==> src/rtl/fetch_unit.sv <==
// Instruction-fetch stage: owns the fetch PC, issues word requests over req/ack,
// and hands fetched words to the core through a one-entry valid/ready register.
module fetch_unit #(
  parameter logic [31:0] RESET_PC = 32'h0000_0000
) (
  input  logic        clk,
  input  logic        reset_n,
  output logic        imem_req,
  output logic [31:0] imem_addr,
  input  logic        imem_ack,
  input  logic [31:0] imem_rdata,
  input  logic        imem_err,
  input  logic        redirect_valid,
  input  logic [31:0] redirect_pc,
  output logic        fetch_valid,
  input  logic        fetch_ready,
  output logic [31:0] fetch_instr,
  output logic [31:0] fetch_pc,
  output logic        fetch_fault
);

  typedef enum logic [2:0] {
    BOOT,
    REQ,
    FULL,
    FLUSH,
    HALT
  } state_e;

  state_e      state_q, state_d;
  logic [31:0] pc_q, pc_d;
  logic [31:0] target_q, target_d;
  logic        tfault_q, tfault_d;
  logic [31:0] instr_q, instr_d;
  logic [31:0] entry_pc_q, entry_pc_d;
  logic        fault_q, fault_d;

  logic        take;
  logic [31:0] take_pc;

  always_ff @(posedge clk or negedge reset_n) begin
    if (!reset_n) begin
      state_q    <= BOOT;
      pc_q       <= RESET_PC;
      target_q   <= 32'h0;
      tfault_q   <= 1'b0;
      instr_q    <= 32'h0;
      entry_pc_q <= 32'h0;
      fault_q    <= 1'b0;
    end else begin
      state_q    <= state_d;
      pc_q       <= pc_d;
      target_q   <= target_d;
      tfault_q   <= tfault_d;
      instr_q    <= instr_d;
      entry_pc_q <= entry_pc_d;
      fault_q    <= fault_d;
    end
  end

  // Every retarget (redirect or deferred target) funnels through take/take_pc.
  always_comb begin
    state_d    = state_q;
    pc_d       = pc_q;
    target_d   = target_q;
    tfault_d   = tfault_q;
    instr_d    = instr_q;
    entry_pc_d = entry_pc_q;
    fault_d    = fault_q;
    take       = 1'b0;
    take_pc    = redirect_pc;

    case (state_q)
      BOOT: state_d = REQ;

      REQ: begin
        if (redirect_valid) begin
          if (imem_ack) begin
            take = 1'b1;
          end else begin
            target_d = redirect_pc;
            tfault_d = (redirect_pc[1:0] != 2'b00);
            state_d  = FLUSH;
          end
        end else if (imem_ack) begin
          instr_d    = imem_err ? 32'h0 : imem_rdata;
          entry_pc_d = pc_q;
          fault_d    = imem_err;
          if (!imem_err) pc_d = pc_q + 32'd4;
          state_d = FULL;
        end
      end

      FLUSH: begin
        if (imem_ack) begin
          take = 1'b1;
          if (!redirect_valid) take_pc = target_q;
        end else if (redirect_valid) begin
          target_d = redirect_pc;
          tfault_d = (redirect_pc[1:0] != 2'b00);
        end
      end

      FULL: begin
        if (redirect_valid) begin
          take = 1'b1;
        end else if (fetch_ready) begin
          state_d = fault_q ? HALT : REQ;
        end
      end

      HALT: begin
        if (redirect_valid) take = 1'b1;
      end

      default: state_d = BOOT;
    endcase

    // A misaligned target never reaches memory; it becomes a fault entry instead.
    if (take) begin
      if (take_pc[1:0] == 2'b00) begin
        pc_d    = take_pc;
        state_d = REQ;
      end else begin
        instr_d    = 32'h0;
        entry_pc_d = take_pc;
        fault_d    = 1'b1;
        state_d    = FULL;
      end
    end
  end

  assign imem_req    = (state_q == REQ) || (state_q == FLUSH);
  assign imem_addr   = pc_q;
  assign fetch_valid = (state_q == FULL);
  assign fetch_instr = instr_q;
  assign fetch_pc    = entry_pc_q;
  assign fetch_fault = fault_q;

endmodule

==> config.mk <==
export PLATFORM = asap7
export DESIGN_NAME = fetch_unit
export DESIGN_NICKNAME = d
export VERILOG_FILES = /design/src/rtl/fetch_unit.sv
export SDC_FILE = /design/constraint.sdc
export NUM_CORES = 1
export LEC_CHECK = 0
export BUFFER_PORTS_ARGS = -buffer_cell BUFx2_ASAP7_75t_R
export CAP_MARGIN = 30
export CORE_UTILIZATION = 41
export CORNER = WC
export CTS_CLUSTER_SIZE = 20
export DETAILED_ROUTE_END_ITERATION = 8
export GPL_ROUTABILITY_DRIVEN = 1
export GPL_TIMING_DRIVEN = 0
export PLACE_DENSITY = 0.67
export SLEW_MARGIN = 20
export SYNTH_ARGS = -nofsm -noshare
export SYNTH_HDL_FRONTEND = slang
export SYNTH_SLANG_ARGS = --single-unit
==> constraint.sdc <==
# times in ps, capacitances in fF
create_clock -name clk -period 680 [get_ports clk]
set_input_delay 34 -clock clk [delete_from_list [all_inputs] [get_ports clk]]
set_output_delay 34 -clock clk [all_outputs]
set_load 0.5 [all_outputs]
==> results of run 1 <==
how the worst max path moves through the flow:
stage | from | endpoint | slack [ps] | cells past startpoint
final | state_q[1]$_DFFE_PN0P_ | fetch_instr[1]$_DFF_PN0_ | 78 | 9
after global routing | state_q[1]$_DFFE_PN0P_ | fetch_instr[1]$_DFF_PN0_ | 54 | 9
after floorplan | state_q[1]$_DFFE_PN0P_ | imem_addr[30]$_DFF_PN0_ | 175 | 7
after detailed placement | state_q[1]$_DFFE_PN0P_ | fetch_pc[18]$_DFFE_PN0P_ | 107 | 8
after global placement | state_q[1]$_DFFE_PN0P_ | fetch_pc[18]$_DFFE_PN0P_ | 109 | 8
after CTS | state_q[1]$_DFFE_PN0P_ | fetch_instr[1]$_DFF_PN0_ | 79 | 9
placed cells by master, fill, tap and decap left out, types with 2 or more instances in the layout:
| master | netlist | routed |
|---|---|---|
| CKINVDCx6p67 | 0 | 4 |
| BUFx10 | 0 | 16 |
| INVx4 | 0 | 3 |
| AO221x1 | 30 | 30 |
| XNOR2x1 | 3 | 3 |
| OR2x2 | 11 | 11 |
| OR5x1 | 12 | 12 |
| AO22x1 | 33 | 33 |
| AO21x1 | 97 | 97 |
| OAI21x1 | 7 | 7 |
| CKINVDCx5p33 | 0 | 4 |
| OA21x2 | 8 | 8 |
| DFFASRHQNx1 | 130 | 130 |
| NAND2x1 | 7 | 7 |
| AND2x2 | 56 | 56 |
| BUFx2 | 42 | 403 |
| INVx1 | 104 | 104 |
| AND3x1 | 11 | 11 |
| OR3x1 | 16 | 16 |
| AOI21x1 | 3 | 3 |
| TIEHIx1 | 1 | 130 |
| TIELOx1 | 1 | 2 |
| XNOR2x2 | 19 | 19 |
| NOR2x1 | 65 | 65 |
| OR4x1 | 22 | 22 |
| AND4x1 | 5 | 5 |
cell type report:
class / instances / area [µm²]
Fill cell: 1269 / 95.9
Multi-Input combinational cell: 411 / 42.4
Clock inverter: 15 / 3.38
Timing Repair Buffer: 365 / 27.4
Tap cell: 114 / 3.32
Clock buffer: 17 / 3.37
Tie cell: 132 / 5.77
Sequential cell: 130 / 49.3
Buffer: 43 / 3.15
Inverter: 105 / 4.61
stage by stage:
stage / worst slack, ps / area (µm²) / hold WS, ps / power [mW]
2_1_floorplan: 175 / 105 / 5.75 / 0.572
3_3_place_gp: 109 / 121 / 71.3 / 0.680
3_5_place_dp: 107 / 121 / 54.7 / 0.684
4_1_cts: 79.1 / 142 / 0.00551 / 0.910
5_1_grt: 54.3 / 143 / 0.404 / 0.945
6_report: 78.4 / 143 / 3.30 / 0.909
where the power goes:
group	internal, mW	switching (mW)	total (mW)	leakage (nW)
Combinational	0.222	0.176	0.400	1060
Sequential	0.274	0.0528	0.327	288
Clock	0.0939	0.0879	0.182	98.6
flip-flops by register name, indices dropped and copies added (netlist names):
register and cells:
fetch_pc 32, fetch_instr 32, state_q 3, fetch_fault 1, target_q 32, imem_addr 30
cells by family after synthesis:
group | Yosys count | share of synthesized area
flops | 130 | 0.495
compound gates | 183 | 0.201
other cells | 2 | 0.000879
buf+inv | 148 | 0.0780
simple gates | 206 | 0.189
xor+xnor | 22 | 0.0359
worst max-delay path: stages (launching register included):
cell and delay, ps:
DFFASRHQNx1 123, INVx1 50, OR5x1 79, BUFx3 46
BUFx2 55, INVx1 48, NOR2x2 48, BUFx2 60
AO22x1 48, BUFx2 30
layer usage:
layer,vias up,GRT usage
M2,4565,0.241
M1,3224,-
M3,533,0.213
M5,0,0.0264
M6,0,0
M7,-,0
M4,114,0.0275
what timing repair did:
action,in CTS,in global routing
setup endpoints to repair,0,0
hold buffers,196,2
hold endpoints to repair,216,2
==> flow_summary.ini, run 1 <==
[worst_setup_path]
end_kind = flop
regToRegStartpoint = state_q[1]$_DFFE_PN0P_
startpoint_type = flop
r2r_slack_ps = 78
cp.arrival_ps = 716
rr_worst_depth = 9
critical_path_class = reg2reg
r2r-end = fetch_instr[1]$_DFF_PN0_
cp_max_fo = 10
required_ps = 795

[global_route]
grt_pass1_wl_um = 4080
grt_use_total = 0.104
first_global_vias = 8122
overflow = 0
grt_max_degree = 55

[sta]
period_needed_ps = 602
setup-tns-final_ps = 0
worst_pin_slew_ps = 119
slew_violations = 0
rsz0062_at_grt = no
finalSetupViolations = 0
finClkSkew_ps = 8.82
period_share = 0.885
timing.slew.headroom = 0.629
fmax_mhz = 1660
hold_viol = 0

[synth]
yosysSeqAreaShare = 0.495
ys_types = 30
async_flop_share = 1.00
synth_warnings = 1
ys_ff_latch = 130
syn_avg_cell_area_um2 = 0.144
synth.most_common_cell = DFFASRHQNx1
synth_area_um2 = 99.5
synth_cells = 691
synth.area.top_cells = DFFASRHQNx1, AO21x1, NOR2x1, AND2x2, INVx1
synth_top_flop_cell = DFFASRHQNx1
synth_area_leader_cell = DFFASRHQNx1
synth_commonest_cells = DFFASRHQNx1, INVx1, AO21x1, NOR2x1, AND2x2
synth_top_cell_area_share = 0.495

[min_path]
hold_start = redirect_pc[20]
hp-class = in2reg
min_to = imem_addr[20]$_DFF_PN0_
min_path_cells = 4

[placed_design]
numPortBuffers = 165
place_inst = 1102
gp_congestion = 0.558
hpwl_um = 1860

[drt]
drtIter0Drc = 246
first_pass_iters = 4
wl_per_cell_um = 1.94
antenna_left = 0
wl_m2_um = 961
dr.max_layer_used = M5
vias = 8436
viasPerCell = 6.33
wl_m4_um = 270
wirelength_um = 2590
drc_errors = 0
route.m3.wl_um = 1250

[floorplan]
die_h_um = 17.6
core_um2 = 239
die_w_um = 17.6
start_util = 0.417
pin_count = 169
die-area_um2 = 309
row_count = 57

[clocking]
clk_latency_ps = 125
cts_buffer_depth = 2
clk_pin_slew_ps = 24
cts_tree = built
cts-buffers-inserted = 17
cts_setup_buffers = 0
htree_levels = 4
clock_sinks = 130
ctsRootBufferMaster = BUFx4

[pwr]
irDropWorstVdd_uv = 1980
p_per_area_mw_per_mm2 = 6370
leakagePower_nw = 1450

[cells_and_area]
drive_above_1_share = 0.442
final_core_util = 0.598
area_delta_synth_final_pct = 43.4
stdcell_count = 1332
n_antenna_cell = 0
fin_nets = 1275

[run]
maxCapViolations = 0

[outcome]
status = finished, final reports clean
(Power assumes the default switching activity.)
==> run 2: changes to the inputs <==
--- a/config.mk
+++ b/config.mk
@@ -14,6 +14,7 @@
 export GPL_ROUTABILITY_DRIVEN = 1
 export GPL_TIMING_DRIVEN = 0
 export PLACE_DENSITY = 0.67
+export REMOVE_ABC_BUFFERS = 1
 export SLEW_MARGIN = 20
 export SYNTH_ARGS = -nofsm -noshare
 export SYNTH_HDL_FRONTEND = slang
==> flow_summary.ini, run 2 (synthesis gave the netlist of run 1 again) <==
[outcome]
status = finished, final reports clean

[sta]
timing.slew.headroom = 0.460
worst_pin_slew_ps = 173
period_share = 0.978
hold_viol = 0
finClkSkew_ps = 9.25
finalSetupViolations = 0
fmax_mhz = 1500
period_needed_ps = 665
slew_violations = 0

[clocking]
htree_levels = 4
cts_tree = built
clk_latency_ps = 124
clk_pin_slew_ps = 22
cts-buffers-inserted = 17
clock_sinks = 130
ctsRootBufferMaster = BUFx4
cts_buffer_depth = 2

[placed_design]
numPortBuffers = 166
placed_area_um2 = 123
hpwl_um = 1730
gp_congestion = 0.534

[min_path]
min_to = imem_addr[11]$_DFF_PN0_
hp-class = in2reg
hold_start = redirect_pc[11]
min_path_cells = 4

[worst_setup_path]
regToRegStartpoint = state_q[1]$_DFFE_PN0P_
required_ps = 791
worst_path_most_repeated_cell = BUFx6f
cp_max_fo = 23
end_kind = flop
cp.arrival_ps = 775
crit_chain = INVx1 -> OR5x2 -> INVx2 -> BUFx6f -> NOR2x2 -> BUFx6f -> BUFx10 -> AO221x1
rr_worst_depth = 8
critical_path_class = reg2reg
startpoint_type = flop
r2r-end = fetch_pc[6]$_DFFE_PN0P_
cp_slowest_stage_delay_ps = 133
slowest_stage = OR5x2
r2r_slack_ps = 15

[cells_and_area]
fin_area_um2 = 143
final_cell_mix = BUFx2, DFFASRHQNx1, TIEHIx1
layout_commonest_cell = BUFx2
area_delta_synth_final_pct = 44.2
drive_above_1_share = 0.448
multi_input_area_um2 = 42.4
fin_nets = 1280
n_antenna_cell = 0
seqCellArea_um2 = 49.3
fillers = 1288

[drt]
vias = 8619
viasPerCell = 6.45
route.m3.wl_um = 1230
wl_per_cell_um = 1.87
wl_m2_um = 936
first_pass_iters = 4
wirelength_um = 2510
antenna_left = 0
drc_errors = 0
wl_m4_um = 228
drtIter0Drc = 253

[pwr]
total_power_uw = 922
p_per_area_mw_per_mm2 = 6430
irDropWorstVdd_uv = 1960
leakagePower_nw = 1520

[global_route]
grt_max_degree = 56
grt_pass1_wl_um = 3920
overflow = 0
grt_use_total = 0.0992
first_global_vias = 8105

[floorplan]
row_count = 57
pin_count = 169
core_um2 = 239
die_h_um = 17.6
start_util = 0.417
die-area_um2 = 309
die_w_um = 17.6

[run]
maxCapViolations = 0
-- run 2: changes by cell type in the layout (fill, tap and decap cells not counted), sizes merged --
cell | previous run | this run
BUF | 425 | 435
INV | 112 | 115
CKINVDC | 8 | 0
-- run 2: worst max-delay path: cells and delay by family (launching register included) --
| family | cells | cell delay (ps) |
|---|---|---|
| buf+inv | 5 | 282 |
| simple gates | 2 | 175 |
| compound gates | 1 | 49 |
| flops | 1 | 121 |
-- run 2: power breakdown --
part           total (mW)  leakage (nW)  internal (mW)  switching [mW]
sequential          0.330           288          0.275          0.0547
clock               0.185           103          0.109          0.0762
combinational       0.407          1130          0.232           0.174
-- run 2: cell type report --
cell class,instances,share of cell area
clock buffers,22,0.0302
clock inverters,10,0.00600
inverters,105,0.0322
multi-input cells,411,0.296
flip-flops and latches,130,0.344
well taps,114,0.0232
tie cells,132,0.0403
repair buffers,413,0.229
-- run 2: metal layers --
metal,up-vias,track usage,share of wire
M7,-,0,0
M6,0,0,0
M5,0,0.0319,0.046
M4,132,0.0284,0.091
M3,574,0.203,0.49
M2,4678,0.224,0.37
M1,3235,-,-
-- run 2: how the worst max path moves through the flow --
| stage | from | end | depth (start not counted) |
|---|---|---|---|
| global route | state_q[1]$_DFFE_PN0P_ | fetch_pc[6]$_DFFE_PN0P_ | 8 |
| floorplan | state_q[0]$_DFFE_PN0P_ | fetch_instr[0]$_DFF_PN0_ | 5 |
| global placement | state_q[0]$_DFFE_PN0P_ | fetch_instr[31]$_DFF_PN0_ | 5 |
| finish | state_q[1]$_DFFE_PN0P_ | fetch_pc[6]$_DFFE_PN0P_ | 8 |
| detailed placement | state_q[0]$_DFFE_PN0P_ | fetch_pc[4]$_DFFE_PN0P_ | 9 |
| CTS | state_q[1]$_DFFE_PN0P_ | fetch_pc[4]$_DFFE_PN0P_ | 9 |
-- run 2: what timing repair did --
action | in CTS | in global routing
hold buffers | 194 | 7
pin swaps | 0 | 1
hold endpoints to repair | 223 | 7
setup buffers | 5 | 6
gates resized for setup | 2 | 1
endpoints found under the setup margin | 23 | 22
-- run 2: stage by stage --
stage | hold WS, ps | std cells | TNS [ps] | worst slack [ps] | utilization
3_3_place_gp | 71.2 | 1058 | -56237 | -658 | 0.492
2_1_floorplan | 5.75 | 778 | -28924 | -361 | -
5_1_grt | 0.0979 | 1337 | -1.85 | -1.11 | 0.601
4_1_cts | 0.309 | 1324 | 0 | 8.14 | 0.597
3_5_place_dp | 41.1 | 1093 | -673 | -35.9 | 0.514
6_report | 4.53 | 1337 | 0 | 15.1 | 0.601
==> run 3: changes to the inputs <==
--- a/config.mk
+++ b/config.mk
@@ -13,6 +13,7 @@
 export DETAILED_ROUTE_END_ITERATION = 8
 export GPL_ROUTABILITY_DRIVEN = 1
 export GPL_TIMING_DRIVEN = 0
+export HOLD_SLACK_MARGIN = 10.0
 export PLACE_DENSITY = 0.67
 export REMOVE_ABC_BUFFERS = 1
 export SLEW_MARGIN = 20
==> flow_summary.ini, run 3 (synthesis gave the netlist of run 1 again) <==
[worst_setup_path]
critPathBufInv = 5
cp_slowest_stage_delay_ps = 133
slowest_stage = OR5x2
cp_max_fo = 23
end_kind = flop
rr_worst_depth = 8
critical_path_depth = 8
cp.arrival_ps = 774
worst_path_most_repeated_cell = BUFx6f
critPathTopFamily = buffers and inverters
required_ps = 790
critical_path_class = reg2reg
crit_chain = INVx1 -> OR5x2 -> INVx2 -> BUFx6f -> NOR2x2 -> BUFx6f -> BUFx10 -> AO221x1
startpoint_type = flop

[run]
maxCapViolations = 0

[clocking]
cts_tree = built
clock_sinks = 130
cts_buffer_depth = 2
clk_latency_ps = 125
cts-buffers-inserted = 17
clk_pin_slew_ps = 23
htree_levels = 4
ctsRootBufferMaster = BUFx4

[drt]
first_pass_iters = 4
vias = 8512
drtIter0Drc = 243
drc_errors = 0
viasPerCell = 6.40
antenna_left = 0
wl_per_cell_um = 1.87
wirelength_um = 2490

[floorplan]
core_um2 = 239
pin_count = 169
start_util = 0.417
die_w_um = 17.6
die_h_um = 17.6
row_count = 57
die-area_um2 = 309

[sta]
hold_viol = 0
timing.hold.ws_ps = 13.6
worst_pin_slew_ps = 172
slew_violations = 0
finClkSkew_ps = 8.27
finalSetupViolations = 0
setup-tns-final_ps = 0
timing.slew.headroom = 0.464
fmax_mhz = 1510
period_needed_ps = 664
period_share = 0.976

[cells_and_area]
layout_commonest_cell = BUFx2
fin_nets = 1274
final_cell_mix = BUFx2, DFFASRHQNx1, TIEHIx1
drive_above_1_share = 0.445
n_antenna_cell = 0
area_delta_synth_final_pct = 43.7

[pwr]
p_sw_frac = 0.331
clkPwrFrac = 0.201
p_switching_uw = 305
p_per_area_mw_per_mm2 = 6440
pwr-share-seq = 0.358
leakagePower_nw = 1510
irDropWorstVdd_uv = 1950
pwr-share-comb = 0.441
p_int_uw = 615

[global_route]
grt_pass1_wl_um = 3910
grt_use_total = 0.0990
first_global_vias = 8103
overflow = 0
grt_max_degree = 56

[min_path]
hp-class = in2reg
min_path_cells = 3

[placed_design]
hpwl_um = 1730
gp_congestion = 0.534
numPortBuffers = 166

[outcome]
status = finished, final reports clean
[run 3: cell types whose count changed in the layout (fill, tap and decap cells not counted), sizes merged]
cell  before  now
BUF      435  429
[run 3: through the flow]
step           setup WS (ps)  utilization  cell area, µm²  power (mW)  instances
2_1_floorplan           -361            -             102       0.565        778
3_3_place_gp            -658        0.492             117       0.674       1058
3_5_place_dp           -35.9        0.514             123       0.692       1093
4_1_cts                 8.14        0.597             142       0.919       1324
5_1_grt                -1.11        0.599             143       0.956       1331
6_report                16.1        0.599             143       0.921       1331
[run 3: power by group through the flow]
stage               clock network (mW)  logic (mW)  registers, mW
finish                           0.185       0.406          0.330
global route                     0.193       0.429          0.334
CTS                              0.187       0.403          0.329
global placement                     0       0.340          0.334
floorplan                            0       0.238          0.326
detailed placement                   0       0.357          0.335
[run 3: path summary, 6_finish.rpt]
check	end	slack, ps	startpoint
max	fetch_pc[6]$_DFFE_PN0P_	16	state_q[1]$_DFFE_PN0P_
min	target_q[1]$_DFFE_PN0P_	14	imem_ack
max reg2reg	fetch_pc[6]$_DFFE_PN0P_	16	state_q[1]$_DFFE_PN0P_
min reg2reg	fetch_fault$_DFF_PN0_	93	fetch_fault$_DFF_PN0_
max in group asynchronous	fetch_pc[2]$_DFFE_PN0P_	484	reset_n
min in group asynchronous	fetch_pc[21]$_DFFE_PN0P_	32	reset_n
[run 3: cell type report]
type                       instances  area (µm²)
fill                            1292        95.5
sequential                       130        49.3
multi-input combinational        411        42.4
timing repair buffer             407        32.4
tie                              132        5.77
inverter                         105        4.62
clock buffer                      22        4.33
tap                              114        3.32
clock inverter                    10       0.860
[run 3: per-layer routing]
metal  vias up  wire length, µm  global-route usage  share of wire
M1        3223                -                   -              -
M2        4620              921               0.223           0.37
M3         534             1210               0.202           0.49
M4         131              234              0.0284          0.094
M5           4              115              0.0319          0.046
M6           0                2                   0        0.00080
M7           -                0                   0              0
[run 3: tightest hold or removal path: stages]
cell and delay (ps):
BUFx2 29, OR4x1 36, AO21x1 32
[run 3: what timing repair did]
action | CTS | global route
setup buffers | 5 | 6
hold buffers | 194 | 1
endpoints found under the setup margin | 23 | 22
hold endpoints to repair | 254 | 4
resized for setup | 2 | 1
pin swaps | 0 | 1
